[src/rtl/mbist_mem_if.sv]
// Memory-side bus of the March C- BIST controller.
// Same signal set as the single-port fault_mem under test.
interface mbist_mem_if #(
    parameter int DATA_WIDTH = 8,
    parameter int ADDR_WIDTH = 4
);
    logic                  mem_write_read;
    logic [ADDR_WIDTH-1:0] mem_address;
    logic [DATA_WIDTH-1:0] mem_wdata;
    logic [DATA_WIDTH-1:0] mem_rdata;

    modport master (
        output mem_write_read,
        output mem_address,
        output mem_wdata,
        input  mem_rdata
    );

    modport slave (
        input  mem_write_read,
        input  mem_address,
        input  mem_wdata,
        output mem_rdata
    );
endinterface

[src/rtl/mbist_march_ctrl.sv]
// March C- memory BIST controller for a single-port memory with
// one-cycle write-data skew and two-cycle read latency.
module mbist_march_ctrl #(
    parameter int DATA_WIDTH = 8,
    parameter int ADDR_WIDTH = 4,
    parameter int CAPACITY   = 16,
    parameter int CNT_WIDTH  = 8
) (
    input  logic                  clk,
    input  logic                  rst_n,
    input  logic                  start,
    output logic                  busy,
    output logic                  done,
    output logic                  pass,
    output logic [CNT_WIDTH-1:0]  fail_count,
    output logic [ADDR_WIDTH-1:0] fail_addr,
    output logic [2:0]            fail_elem,
    output logic [DATA_WIDTH-1:0] fail_data,
    mbist_mem_if.master           mem
);
    typedef enum logic [1:0] {IDLE, RUN, DRAIN} state_t;

    typedef struct packed {
        logic                  valid;
        logic [DATA_WIDTH-1:0] exp;
        logic [ADDR_WIDTH-1:0] addr;
        logic [2:0]            elem;
    } tag_t;

    localparam logic [ADDR_WIDTH-1:0] LAST = ADDR_WIDTH'(CAPACITY - 1);
    localparam logic [DATA_WIDTH-1:0] ONES = '1;

    state_t                state, next_state;
    logic [2:0]            elem;
    logic [ADDR_WIDTH-1:0] addr;
    logic                  ph;
    logic [1:0]            drain_cnt;
    tag_t                  t1, t2, t3;

    logic                  two_op, down, last_ph, addr_end, run_last;
    logic                  op_we, mismatch, drain_end;
    logic [DATA_WIDTH-1:0] rd_exp, wr_val;

    // Decode the current op from element, address and phase.
    always_comb begin
        two_op   = (elem != 3'd0) && (elem != 3'd5);
        down     = (elem == 3'd3) || (elem == 3'd4);
        op_we    = (elem == 3'd0) || (two_op && ph);
        last_ph  = !two_op || ph;
        addr_end = down ? (addr == '0) : (addr == LAST);
        run_last = (elem == 3'd5) && addr_end;
        rd_exp   = ((elem == 3'd2) || (elem == 3'd4)) ? ONES : '0;
        wr_val   = ((elem == 3'd1) || (elem == 3'd3)) ? ONES : '0;
        drain_end = (state == DRAIN) && (drain_cnt == 2'd3);
        mismatch = t3.valid && (mem.mem_rdata !== t3.exp);
    end

    // Write data leads the write strobe, so it follows the live op.
    assign mem.mem_wdata = (state == RUN && op_we) ? wr_val : '0;

    // State register.
    always_ff @(posedge clk or negedge rst_n) begin
        if (!rst_n) state <= IDLE;
        else        state <= next_state;
    end

    // Next-state logic.
    always_comb begin
        next_state = state;
        unique case (state)
            IDLE:    if (start) next_state = RUN;
            RUN:     if (run_last) next_state = DRAIN;
            DRAIN:   if (drain_cnt == 2'd3) next_state = IDLE;
            default: next_state = IDLE;
        endcase
    end

    // Op generator: one op per cycle, parked at E0/addr 0 outside RUN.
    always_ff @(posedge clk or negedge rst_n) begin
        if (!rst_n) begin
            elem <= '0;
            addr <= '0;
            ph   <= 1'b0;
        end else if (state != RUN) begin
            elem <= '0;
            addr <= '0;
            ph   <= 1'b0;
        end else if (!last_ph) begin
            ph <= 1'b1;
        end else begin
            ph <= 1'b0;
            if (!addr_end) begin
                addr <= down ? addr - ADDR_WIDTH'(1)
                             : addr + ADDR_WIDTH'(1);
            end else begin
                elem <= elem + 3'd1;
                addr <= (elem == 3'd2 || elem == 3'd3) ? LAST : '0;
            end
        end
    end

    // Strobe/address lag wdata by a cycle; read tags follow the read.
    always_ff @(posedge clk or negedge rst_n) begin
        if (!rst_n) begin
            mem.mem_write_read <= 1'b0;
            mem.mem_address    <= '0;
            t1 <= '0;
            t2 <= '0;
            t3 <= '0;
        end else begin
            if (state == RUN) begin
                mem.mem_write_read <= op_we;
                mem.mem_address    <= addr;
                t1 <= '{valid: !op_we, exp: rd_exp,
                        addr: addr, elem: elem};
            end else begin
                mem.mem_write_read <= 1'b0;
                mem.mem_address    <= '0;
                t1 <= '0;
            end
            t2 <= t1;
            t3 <= t2;
        end
    end

    // Drain counter covers the three tag stages plus the compare.
    always_ff @(posedge clk or negedge rst_n) begin
        if (!rst_n)              drain_cnt <= '0;
        else if (state == DRAIN) drain_cnt <= drain_cnt + 2'd1;
        else                     drain_cnt <= '0;
    end

    // Run status, mismatch counting and first-failure capture.
    always_ff @(posedge clk or negedge rst_n) begin
        if (!rst_n) begin
            busy       <= 1'b0;
            done       <= 1'b0;
            pass       <= 1'b0;
            fail_count <= '0;
            fail_addr  <= '0;
            fail_elem  <= '0;
            fail_data  <= '0;
        end else begin
            done <= 1'b0;
            if (state == IDLE && start) begin
                busy       <= 1'b1;
                pass       <= 1'b0;
                fail_count <= '0;
                fail_addr  <= '0;
                fail_elem  <= '0;
                fail_data  <= '0;
            end else if (mismatch) begin
                if (fail_count != '1)
                    fail_count <= fail_count + CNT_WIDTH'(1);
                if (fail_count == '0) begin
                    fail_addr <= t3.addr;
                    fail_elem <= t3.elem;
                    fail_data <= mem.mem_rdata;
                end
            end
            if (drain_end) begin
                done <= 1'b1;
                busy <= 1'b0;
                pass <= (fail_count == '0);
            end
        end
    end
endmodule

[src/flat_wrapper.sv]
// flat-port wrapper written by rule: the top's interface ports become plain ports
module mbist_march_ctrl_flat 
#(
    parameter int DATA_WIDTH = 8,
    parameter int ADDR_WIDTH = 4,
    parameter int CAPACITY   = 16,
    parameter int CNT_WIDTH  = 8
)
  (clk, rst_n, start, busy, done, pass, fail_count, fail_addr, fail_elem, fail_data, mem_mem_write_read, mem_mem_address, mem_mem_wdata, mem_mem_rdata);
  mbist_mem_if #(.DATA_WIDTH(DATA_WIDTH), .ADDR_WIDTH(ADDR_WIDTH)) mem_i ();
  input  logic clk;
  input  logic rst_n;
  input  logic start;
  output logic busy;
  output logic done;
  output logic pass;
  output logic [CNT_WIDTH-1:0] fail_count;
  output logic [ADDR_WIDTH-1:0] fail_addr;
  output logic [2:0] fail_elem;
  output logic [DATA_WIDTH-1:0] fail_data;
  output wire logic [$bits(mem_i.mem_write_read)-1:0] mem_mem_write_read;
  output wire logic [$bits(mem_i.mem_address)-1:0] mem_mem_address;
  output wire logic [$bits(mem_i.mem_wdata)-1:0] mem_mem_wdata;
  input wire logic [$bits(mem_i.mem_rdata)-1:0] mem_mem_rdata;
  assign mem_mem_write_read = mem_i.mem_write_read;
  assign mem_mem_address = mem_i.mem_address;
  assign mem_mem_wdata = mem_i.mem_wdata;
  assign mem_i.mem_rdata = mem_mem_rdata;
  mbist_march_ctrl #(.DATA_WIDTH(DATA_WIDTH), .ADDR_WIDTH(ADDR_WIDTH), .CAPACITY(CAPACITY), .CNT_WIDTH(CNT_WIDTH)) u_core (.clk(clk), .rst_n(rst_n), .start(start), .busy(busy), .done(done), .pass(pass), .fail_count(fail_count), .fail_addr(fail_addr), .fail_elem(fail_elem), .fail_data(fail_data), .mem(mem_i));
endmodule
[config.mk]
export PLATFORM = asap7
export DESIGN_NAME = mbist_march_ctrl_flat
export DESIGN_NICKNAME = d
export VERILOG_FILES = /design/src/rtl/mbist_mem_if.sv /design/src/rtl/mbist_march_ctrl.sv /design/src/flat_wrapper.sv
export SDC_FILE = /design/constraint.sdc
export NUM_CORES = 1
export LEC_CHECK = 0
export BUFFER_PORTS_ARGS = -buffer_cell BUFx2_ASAP7_75t_R
export CELL_PAD_IN_SITES_DETAIL_PLACEMENT = 0
export CELL_PAD_IN_SITES_GLOBAL_PLACEMENT = 1
export CORE_UTILIZATION = 40
export CORNER = TC
export CTS_BUF_LIST = BUFx8_ASAP7_75t_R
export DETAILED_ROUTE_END_ITERATION = 10
export PLACE_DENSITY_LB_ADDON = 0.1
export SLEW_MARGIN = 20
export SYNTH_ARGS = -nofsm -noshare
export SYNTH_HDL_FRONTEND = slang
export SYNTH_SLANG_ARGS = --single-unit
[constraint.sdc]
# times in ps, capacitances in fF
create_clock -name clk -period 775 [get_ports clk]
set_input_delay 155 -clock clk [delete_from_list [all_inputs] [get_ports clk]]
set_output_delay 155 -clock clk [all_outputs]
set_load 0.5 [all_outputs]
==> impl_results.md, run 1 <==
* Outcome: finished, final reports clean
* Req. time, crit path at 620 ps
* Clk root buf: BUFx8
* Critical path depth at 4
* CTS Hold Bufs at 0
* Core area at ~110 um2
* Crit-path most repeated cell: AND3x1
* Die H at roughly 13 um
* Register area share after synthesis at 53.0%
* Final WL at 852 um
* Hold Path Class: flip-flop to flip-flop
* Startpoint types: flip-flop
* WP data arrival at 313 ps
* Post-place setup slack at 323 ps
* Number of global-route vias before repair at 2,890
* Clk slew on worst S/H paths at 16 ps
* Post-synthesis register bit count at 66
* # Post-CTS Setup Buffers at 0
* Largest stage delay on the critical path at 80 ps
* Initial core utilization at 41.5%
* Setup crit end kind: output port
* Ys flop type: DFFASRHQNx1
* Endpoints failing hold at 0
* Final routed DRC violation total at 0
* Drt pass-1 iters at 3
* F_max at approximately 2.1 GHz
* CP Buf/Inv Count at 2
* PnR Total Power at 0.000430 W
* Synth Area per Inst at 0.146 um2
* Share of post-route cells with drive strength above 1 at 27.1%
* Leak at 35.7 nW
* Initial DRC Count at 72
* Rows at 39
* Syn Inst Count at 323
* Worst-path fanout max at 11
* Clock Power Share at 20.4%
* Clock skew at 3.09 ps
* Mapped Area at ~47 um2
* Vias at between 3,000 and 4,000
* Combinational share of power at 38.6%
* Port bufs at 49
* Final setup margin at about 310 ps
* First-pass GRT wire length at between 1000 and 1500 um
* Maximum number of pins on one net before global-route repair at 67
* Final Cycle Share at between 60% and 70%
* RSZ-0062 raised after global routing: no
* CTS Buf Count at 9
* Remaining Overflow, GRT at 0
* Area grow syn2layout at 19.6%
* Sw Pwr at 0.000146 W
* CP cell instances: INVx1, AND3x1, AND3x1, BUFx2
* Final antenna-violating net count at 0
* Most common cell after layout, fill and taps aside: INVx1
* Total Neg Setup Slack at 0 ps
* Detail Placement HPWL at 601 um
* CP max-delay cell: DFFASRHQNx1
* I/O pin cnt at 50
* FF+latch area at 25.0 um2
* Die area at 165 um2
* Most frequent cells in the layout: INVx1 (67), DFFASRHQNx1 (66), TIEHIx1 (66)
* Switching portion of total power at 34.0%
* Critical Setup Path Class: flip-flop to output port
* Yosys warns at 1
* Pwr/cell area at 7620 mW/mm2
* All-Layer GR Usage at 6.48%
* Final setup viols at 0
* Multi-input logic area at 17.3 um2
* Sequential power share at 41.0%
* Nets at 438
* Post-CTS Resized at 0
* Drt via density at just over 6
* Ant. Diodes at 0
* Post-Route Utilization at about half
* P_int at 0.000284 W
* Max Cap Viol at 0
* Pins Over Slew Limit at 0
* Fin crit period at 468 ps
* Post-synth cell types at 36
* CTS Sinks at 66
* Max Root-Sink Buffers at 2
* Hold depth at 1
* Worst Max-Slew Pin Slew at 201 ps
* Register-to-Register Path Depth at 8
* TritonCTS clock tree: done
* GP Congestion at 0.515
* Top delay family on crit path: simple AND/OR/NAND/NOR gates
* Async S/R FF share, synth at 100%
* # H-tree levels at 3
* Worst skew pair latency at 53 ps
* Worst VDD drop at between 0.003 and 0.004 V
* Slew Limit Headroom at 37.1%
* Wirelength per Cell at 1.67 um
* Die W at 12.9 um
* FILL cells at 656
registers in the layout (all words and copies together), names as in the netlist:
register / flops
u_core.addr: 4
u_core.busy: 1
u_core.done: 1
u_core.drain_cnt: 2
u_core.elem: 3
u_core.fail_addr: 4
u_core.fail_count: 8
u_core.fail_data: 8
u_core.fail_elem: 3
u_core.mem.mem_address: 4
u_core.mem.mem_write_read: 1
u_core.pass: 1
u_core.ph: 1
u_core.state: 2
u_core.t1: 5
u_core.t2: 9
u_core.t3: 9
worst paths after layout:
kind                                 startpoint                   to  slack [ps]
worst max-delay path            u_core.state[0]     mem_mem_wdata[2]         307
worst min-delay path              u_core.t2[13]        u_core.t3[13]          44
worst max register to register   u_core.elem[1]       u_core.addr[2]         416
worst min register to register    u_core.t2[13]        u_core.t3[13]          44
max in group asynchronous                 rst_n  u_core.fail_data[3]         580
min in group asynchronous                 rst_n       u_core.addr[1]         148
cells by family after synthesis:
family	count (synthesis)	synth area share, %
AND/OR/NAND/NOR	98	19.5
buffers and inverters	91	10.2
flip-flops	66	53.0
AO/OA/AOI/OAI	63	15.7
XOR/XNOR	3	1.02
adder cells (fa/ha/maj)	1	0.433
other	1	0.0927
routing by layer:
metal | up-vias | track usage [%] | routed length [um]
M5 | 0 | 1.82 | 27
M3 | 157 | 12.6 | 409
M6 | 0 | 0 | 0
M2 | 1769 | 14.6 | 343
M1 | 1198 | - | -
M4 | 34 | 2.92 | 71
M7 | - | 0 | 0
cell type report:
cell class,instances,share of cell area (%)
Sequential cell,66,44.4
Tie cell,66,5.12
Timing Repair Buffer,50,6.49
Tap cell,78,4.03
Inverter,68,5.32
Clock inverter,6,0.879
Multi-Input combinational cell,165,30.7
Clock buffer,10,3.10
per-stage QoR:
step           std cells  cell area [um2]  hold slack [ps]
2_1_floorplan        388             50.0             46.6
3_3_place_gp         493             54.2             46.7
3_5_place_dp         493             54.2             46.9
4_1_cts              509             56.4             44.6
5_1_grt              509             56.4             44.7
6_report             509             56.4             44.0
worst register-to-register path: stages (launching register included):
cell         delay (ps)
DFFASRHQNx1          85
INVx1                38
OR3x1                53
AND2x2               33
FAx1                 23
XNOR2x2              44
AND3x1               18
OA211x2              31
AO221x1              29
power by group through the flow:
| stage | logic, W | registers, W | clock network [W] |
|---|---|---|---|
| after floorplan | 0.000142 | 0.000171 | 0 |
| after global placement | 0.000166 | 0.000179 | 0 |
| after detailed placement | 0.000167 | 0.000179 | 0 |
| after CTS | 0.000167 | 0.000177 | 0.0000889 |
| after global routing | 0.000176 | 0.000180 | 0.0000928 |
| final | 0.000166 | 0.000176 | 0.0000875 |
Yosys cell counts, drive strengths merged, types with 3 or more instances:
master     number  area (um2)
INV            68        3.00
DFFASRHQN      66        25.0
AND3           23        2.04
BUF            23        1.79
AO21           21        1.84
NOR2           15        1.31
AND4           14        1.46
AND2           12        1.05
OA211          12        1.40
OR3            11       0.962
OA21            9       0.919
NAND2           7       0.612
OR2             5       0.437
OR4             5       0.510
OAI21           4       0.467
AO221           3       0.437
AO32            3       0.350
NOR3            3       0.481
Note: power is estimated with default switching activity, not from simulation.
==> run 2, diff against run 1 <==
==> constraint.sdc (replaced) <==
# times in ps, capacitances in fF
create_clock -name clk -period 447 [get_ports clk]
set_input_delay 89.4 -clock clk [delete_from_list [all_inputs] [get_ports clk]]
set_output_delay 89.4 -clock clk [all_outputs]
set_load 0.5 [all_outputs]
==> run 2 against run 1 <==
Net effect:
- hold slack improved by 0.24 ps
- wire length rose by 0.70%
- global-route usage barely moved
- total power rose by 73%
- die area did not move
- sequential power rose by 74%
- sequential share of layout area fell by 0.11 points
- combinational power rose by 72%
- design area rose by 0.26%
- highest routed layer unchanged
==> impl_results.md, run 2 (same netlist as run 1, synthesis figures left out) <==
* Die area at 165 um2
* FILL cells at 634
* Req. time, crit path at roughly 360 ps
* Port bufs at 49
* Final setup viols at 0
* Rows at 39
* Clk slew on worst S/H paths at 16 ps
* I/O pin cnt at 50
* Final setup margin at 47.1 ps
* Sequential power share at 41.1%
* Placed Instances at roughly 490
* All-Layer GR Usage at 6.50%
* # H-tree levels at 3
* Max Cap Viol at 0
* Number of global-route vias before repair at 2,803
* Drt via density at 6.09
* Leak at 36.0 nW
* Post-CTS Resized at 0
* Clk root buf: BUFx8
* # Post-CTS Setup Buffers at 0
* Worst Max-Slew Pin Slew at 181 ps
* Post-Route Utilization at about half
* Drt pass-1 iters at 3
* Most common cell after layout, fill and taps aside: INVx1
* CP Buf/Inv Count at 2
* Worst skew pair latency at 53 ps
* Ant. Diodes at 0
* Register-to-Register Path Depth at 8
* F_max at 2.50 GHz
* Fin crit period at between 300 and 400 ps
* Crit-path most repeated cell: AND3x1
* Worst VDD drop at 0.00475 V
* Worst-path fanout max at 11
* Max Root-Sink Buffers at 2
* CP cell instances: INVx1, AND3x1, AND3x1, BUFx2
* Final WL at approximately 860 um
* Placed cell area at ~54 um2
* Startpoint types: flip-flop
* Switching portion of total power at 33.9%
* Remaining Overflow, GRT at 0
* Setup crit end kind: output port
* Final routed DRC violation total at 0
* Wirelength per Cell at 1.68 um
* Largest stage delay on the critical path at approximately 79 ps
* Non-Filler Instances at 510
* CTS Sinks at 66
* Total Neg Setup Slack at 0 ps
* Most frequent cells in the layout: INVx1 (67), DFFASRHQNx1 (66), TIEHIx1 (66)
* Clock skew at 2.71 ps
* Die H at 12.9 um
* Critical Setup Path Class: flip-flop to output port
* Post-place setup slack at 67.4 ps
* CTS Hold Bufs at 0
* TritonCTS clock tree: done
* Endpoints failing hold at 0
* Pins Over Slew Limit at 0
* Slew Limit Headroom at a little over two fifths
* Die W at 12.9 um
* Design Area, Final at 56.6 um2
* Area grow syn2layout at 19.9%
* Final antenna-violating net count at 0
* Largest regs: u_core.t2 x9, u_core.t3 x9
* Nets at 439
* RSZ-0062 raised after global routing: no
* Multi-input logic area at 17.3 um2
* Combinational share of power at 38.4%
* P_int at 0.000492 W
* Top delay family on crit path: simple AND/OR/NAND/NOR gates
* FF+latch area at 25.0 um2
* Initial core utilization at 41.5%
* First-pass GRT wire length at 1360 um
* Pwr/cell area at 13,200 mW/mm2
* Detail Placement HPWL at 633 um
* CP max-delay cell: DFFASRHQNx1
* Final Cycle Share at 89.5%
* Hold Path Class: flip-flop to flip-flop
* GP Congestion at 0.520
* Sw Pwr at roughly 0.00025 W
* Critical path depth at 4
* Maximum number of pins on one net before global-route repair at between 40 and 50
* CTS Buf Count at 9
* Hold depth at 1
* Initial DRC Count at 83
* Vias at 3,107
* Clock Power Share at 20.5%
* Share of post-route cells with drive strength above 1 at about 27%
* WP data arrival at just over 300 ps
* Outcome: finished, final reports clean
* Core area at about 110 um2
-- run 2: cell types whose count changed in the layout (fill, tap and decap cells not counted) --
cell and delta:
INVx2 +2, BUFx6f +1, INVx6 +1, INVx3 -3
INVx4 +1, INVx5 -1
-- run 2: stage by stage --
stage	hold slack (ps)	total power [W]
after CTS	44.5	0.000750
after detailed placement	47.0	0.000598
after global routing	44.5	0.000774
after floorplan	46.6	0.000541
after global placement	46.6	0.000596
final	44.2	0.000744
-- run 2: final timing paths --
check / start / slack [ps] / endpoint
max in group asynchronous: rst_n / 276 / u_core.t1[2]
max reg2reg: u_core.elem[0] / 94 / u_core.addr[2]
min in group asynchronous: rst_n / 68 / u_core.addr[0]
min reg2reg: u_core.t2[1] / 44 / u_core.t3[1]
min: u_core.t2[1] / 44 / u_core.t3[1]
max: u_core.state[0] / 47 / mem_mem_wdata[2]
-- run 2: layout make-up --
| type | instances | area share [%] |
|---|---|---|
| Timing Repair Buffer | 51 | 6.73 |
| Multi-Input combinational cell | 165 | 30.6 |
| Clock buffer | 10 | 3.09 |
| Inverter | 68 | 5.31 |
| Tap cell | 78 | 4.02 |
| Sequential cell | 66 | 44.2 |
| Tie cell | 66 | 5.10 |
| Clock inverter | 6 | 0.877 |
-- run 2: power groups by stage --
stage | combinational, W | clock [W] | sequential [W]
CTS | 0.000289 | 0.000155 | 0.000306
global placement | 0.000286 | 0 | 0.000310
finish | 0.000286 | 0.000152 | 0.000306
detailed placement | 0.000288 | 0 | 0.000310
global route | 0.000304 | 0.000160 | 0.000310
floorplan | 0.000246 | 0 | 0.000296
-- run 2: metal layers --
layer  up-vias  track usage (%)  wire, um
M1        1200                -         -
M2        1705             15.0       354
M5           0             2.94        35
M6           0                0         0
M4          40             2.13        65
M7           -                0         0
M3         162             12.2       403
==> run 3, diff against run 2 <==
--- a/config.mk
+++ b/config.mk
@@ -8,9 +8,9 @@
 export BUFFER_PORTS_ARGS = -buffer_cell BUFx2_ASAP7_75t_R
 export CELL_PAD_IN_SITES_DETAIL_PLACEMENT = 0
 export CELL_PAD_IN_SITES_GLOBAL_PLACEMENT = 1
+export CORE_ASPECT_RATIO = 1.4
 export CORE_UTILIZATION = 40
 export CORNER = TC
-export CTS_BUF_LIST = BUFx8_ASAP7_75t_R
 export DETAILED_ROUTE_END_ITERATION = 10
 export PLACE_DENSITY_LB_ADDON = 0.1
 export SLEW_MARGIN = 20
==> run 3 against run 2 <==
Net effect:
- via count about the same
- non-clock buffer count stayed put
- largest power group unchanged
- critical endpoint is now mem_mem_wdata[3]
- design area is 0.18% lower
- clock skew rose by 1.1 ps
- flip-flop and latch count is the same
- utilization fell by 0.98 points
==> impl_results.md, run 3 (same netlist as run 1, synthesis figures left out) <==
* Clock skew at 3.80 ps
* Crit-path most repeated cell: AND3x1
* Core area at 116 um2
* Port bufs at 49
* TritonCTS clock tree: done
* Rows at 47
* RSZ-0062 raised after global routing: no
* Multi-input logic area at about 17 um2
* Most common cell after layout, fill and taps aside: INVx1
* Slew Limit Headroom at a little under half
* Outcome: finished, final reports clean
* Largest regs: u_core.t2 x9, u_core.t3 x9
* Max Cap Viol at 0
* Endpoints failing hold at 0
* Setup crit end kind: output port
* Startpoint types: flip-flop
* Hold Path Class: input port to asynchronous set/reset pin
* Wirelength per Cell at 1.62 um
* Vias at 3,104
* Fin crit period at 417 ps
* Critical Setup Path Class: flip-flop to output port
* WP data arrival at 327 ps
* All-Layer GR Usage at 6.65%
* Placed Instances at 510
* Clk slew on worst S/H paths at 24 ps
* # Post-CTS Setup Buffers at 0
* Post-CTS Resized at 0
* Final routed DRC violation total at 0
* First-pass GRT wire length at 1420 um
* Final Cycle Share at 93.2%
* Max Root-Sink Buffers at 2
* CP max-delay cell: DFFASRHQNx1
* GP Congestion at 0.559
* Die W at 11.2 um
* Most frequent cells in the layout: INVx1 (67), DFFASRHQNx1 (66), TIEHIx1 (66)
* F_max at 2.40 GHz
* CP cell instances: INVx1, AND3x1, AND3x1, BUFx2
* Pins Over Slew Limit at 0
* Register-to-Register Path Depth at 8
* Drt pass-1 iters at 3
* Drt via density at 5.90
* Worst VDD drop at a little under 0.003 V
* Final WL at 853 um
* Non-Filler Instances at between 500 and 600
* Clk root buf: BUFx4
* Die H at 14.8 um
* Initial core utilization at 40.7%
* Initial DRC Count at 46
* Worst-path fanout max at 11
* Req. time, crit path at 358 ps
* # H-tree levels at 3
* Remaining Overflow, GRT at 0
* CTS Hold Bufs at 0
* I/O pin cnt at 50
* Share of post-route cells with drive strength above 1 at 27.3%
* Pwr/cell area at between 10,000 and 15,000 mW/mm2
* FILL cells at 639
* Nets at 439
* Maximum number of pins on one net before global-route repair at 54
* CTS Buf Count at 9
* Total Neg Setup Slack at 0 ps
* Final antenna-violating net count at 0
* Area grow syn2layout at 19.7%
* Ant. Diodes at 0
* CTS Sinks at 66
* Detail Placement HPWL at 655 um
* Worst skew pair latency at between 60 and 70 ps
* Final setup viols at 0
* Worst Max-Slew Pin Slew at 175 ps
* FF+latch area at 25.0 um2
* Largest stage delay on the critical path at 83 ps
* Die area at 166 um2
* Number of global-route vias before repair at 2,971
* Leak at 35.1 nW
run 3: changes by cell type in the layout (fill, tap and decap cells not counted), sizes merged:
cell | before | now
INV | 74 | 73
BUF | 61 | 62
run 3: cell type report:
| class | instances | area share, % |
|---|---|---|
| clock inverter | 5 | 0.775 |
| tap | 94 | 4.86 |
| timing repair buffer | 51 | 6.64 |
| inverter | 68 | 5.32 |
| tie | 66 | 5.11 |
| sequential | 66 | 44.3 |
| multi-input combinational | 165 | 30.7 |
| clock buffer | 11 | 2.30 |
run 3: through the flow:
| stage | setup WS [ps] | power, W | hold slack, ps | instance area [um2] | util (%) |
|---|---|---|---|---|---|
| final | 30.3 | 0.000717 | 25.2 | 56.5 | 48.7 |
| after CTS | 29.1 | 0.000723 | 24.9 | 56.5 | 48.7 |
| after global placement | 63.7 | 0.000598 | 47.0 | 54.7 | 47.2 |
| after floorplan | 118 | 0.000541 | 46.6 | 50.0 | - |
| after detailed placement | 60.7 | 0.000600 | 46.9 | 54.7 | 47.2 |
| after global routing | 14.5 | 0.000749 | 24.1 | 56.5 | 48.7 |
run 3: layer usage:
layer / vias up / track usage, % / wire length (um)
M6: 0 / 0 / 0
M2: 1746 / 13.1 / 296
M1: 1200 / - / -
M5: 2 / 2.70 / 35
M4: 38 / 2.30 / 60
M3: 118 / 14.2 / 461
M7: - / 0 / 0
run 3: report_power, final:
part / internal [W] / switching [W] / total (W)
clock: 0.0000583 / 0.0000664 / 0.000125
sequential: 0.000254 / 0.0000516 / 0.000305
combinational: 0.000155 / 0.000132 / 0.000287
run 3: path summary, 6_finish.rpt:
kind | end | from | slack [ps]
max | mem_mem_wdata[3] | u_core.state[0] | 30
min | u_core.fail_addr[1] | rst_n | 25
max reg2reg | u_core.addr[2] | u_core.elem[0] | 87
min reg2reg | u_core.t3[1] | u_core.t2[1] | 42
max in group asynchronous | u_core.ph | rst_n | 304
min in group clk | u_core.t3[1] | u_core.t2[1] | 42
run 3: worst max-delay path: cells and delay by family, from the launching register on:
kind | cells | cell delay (ps)
buf+inv | 2 | 84
flops | 1 | 83
simple gates | 2 | 96
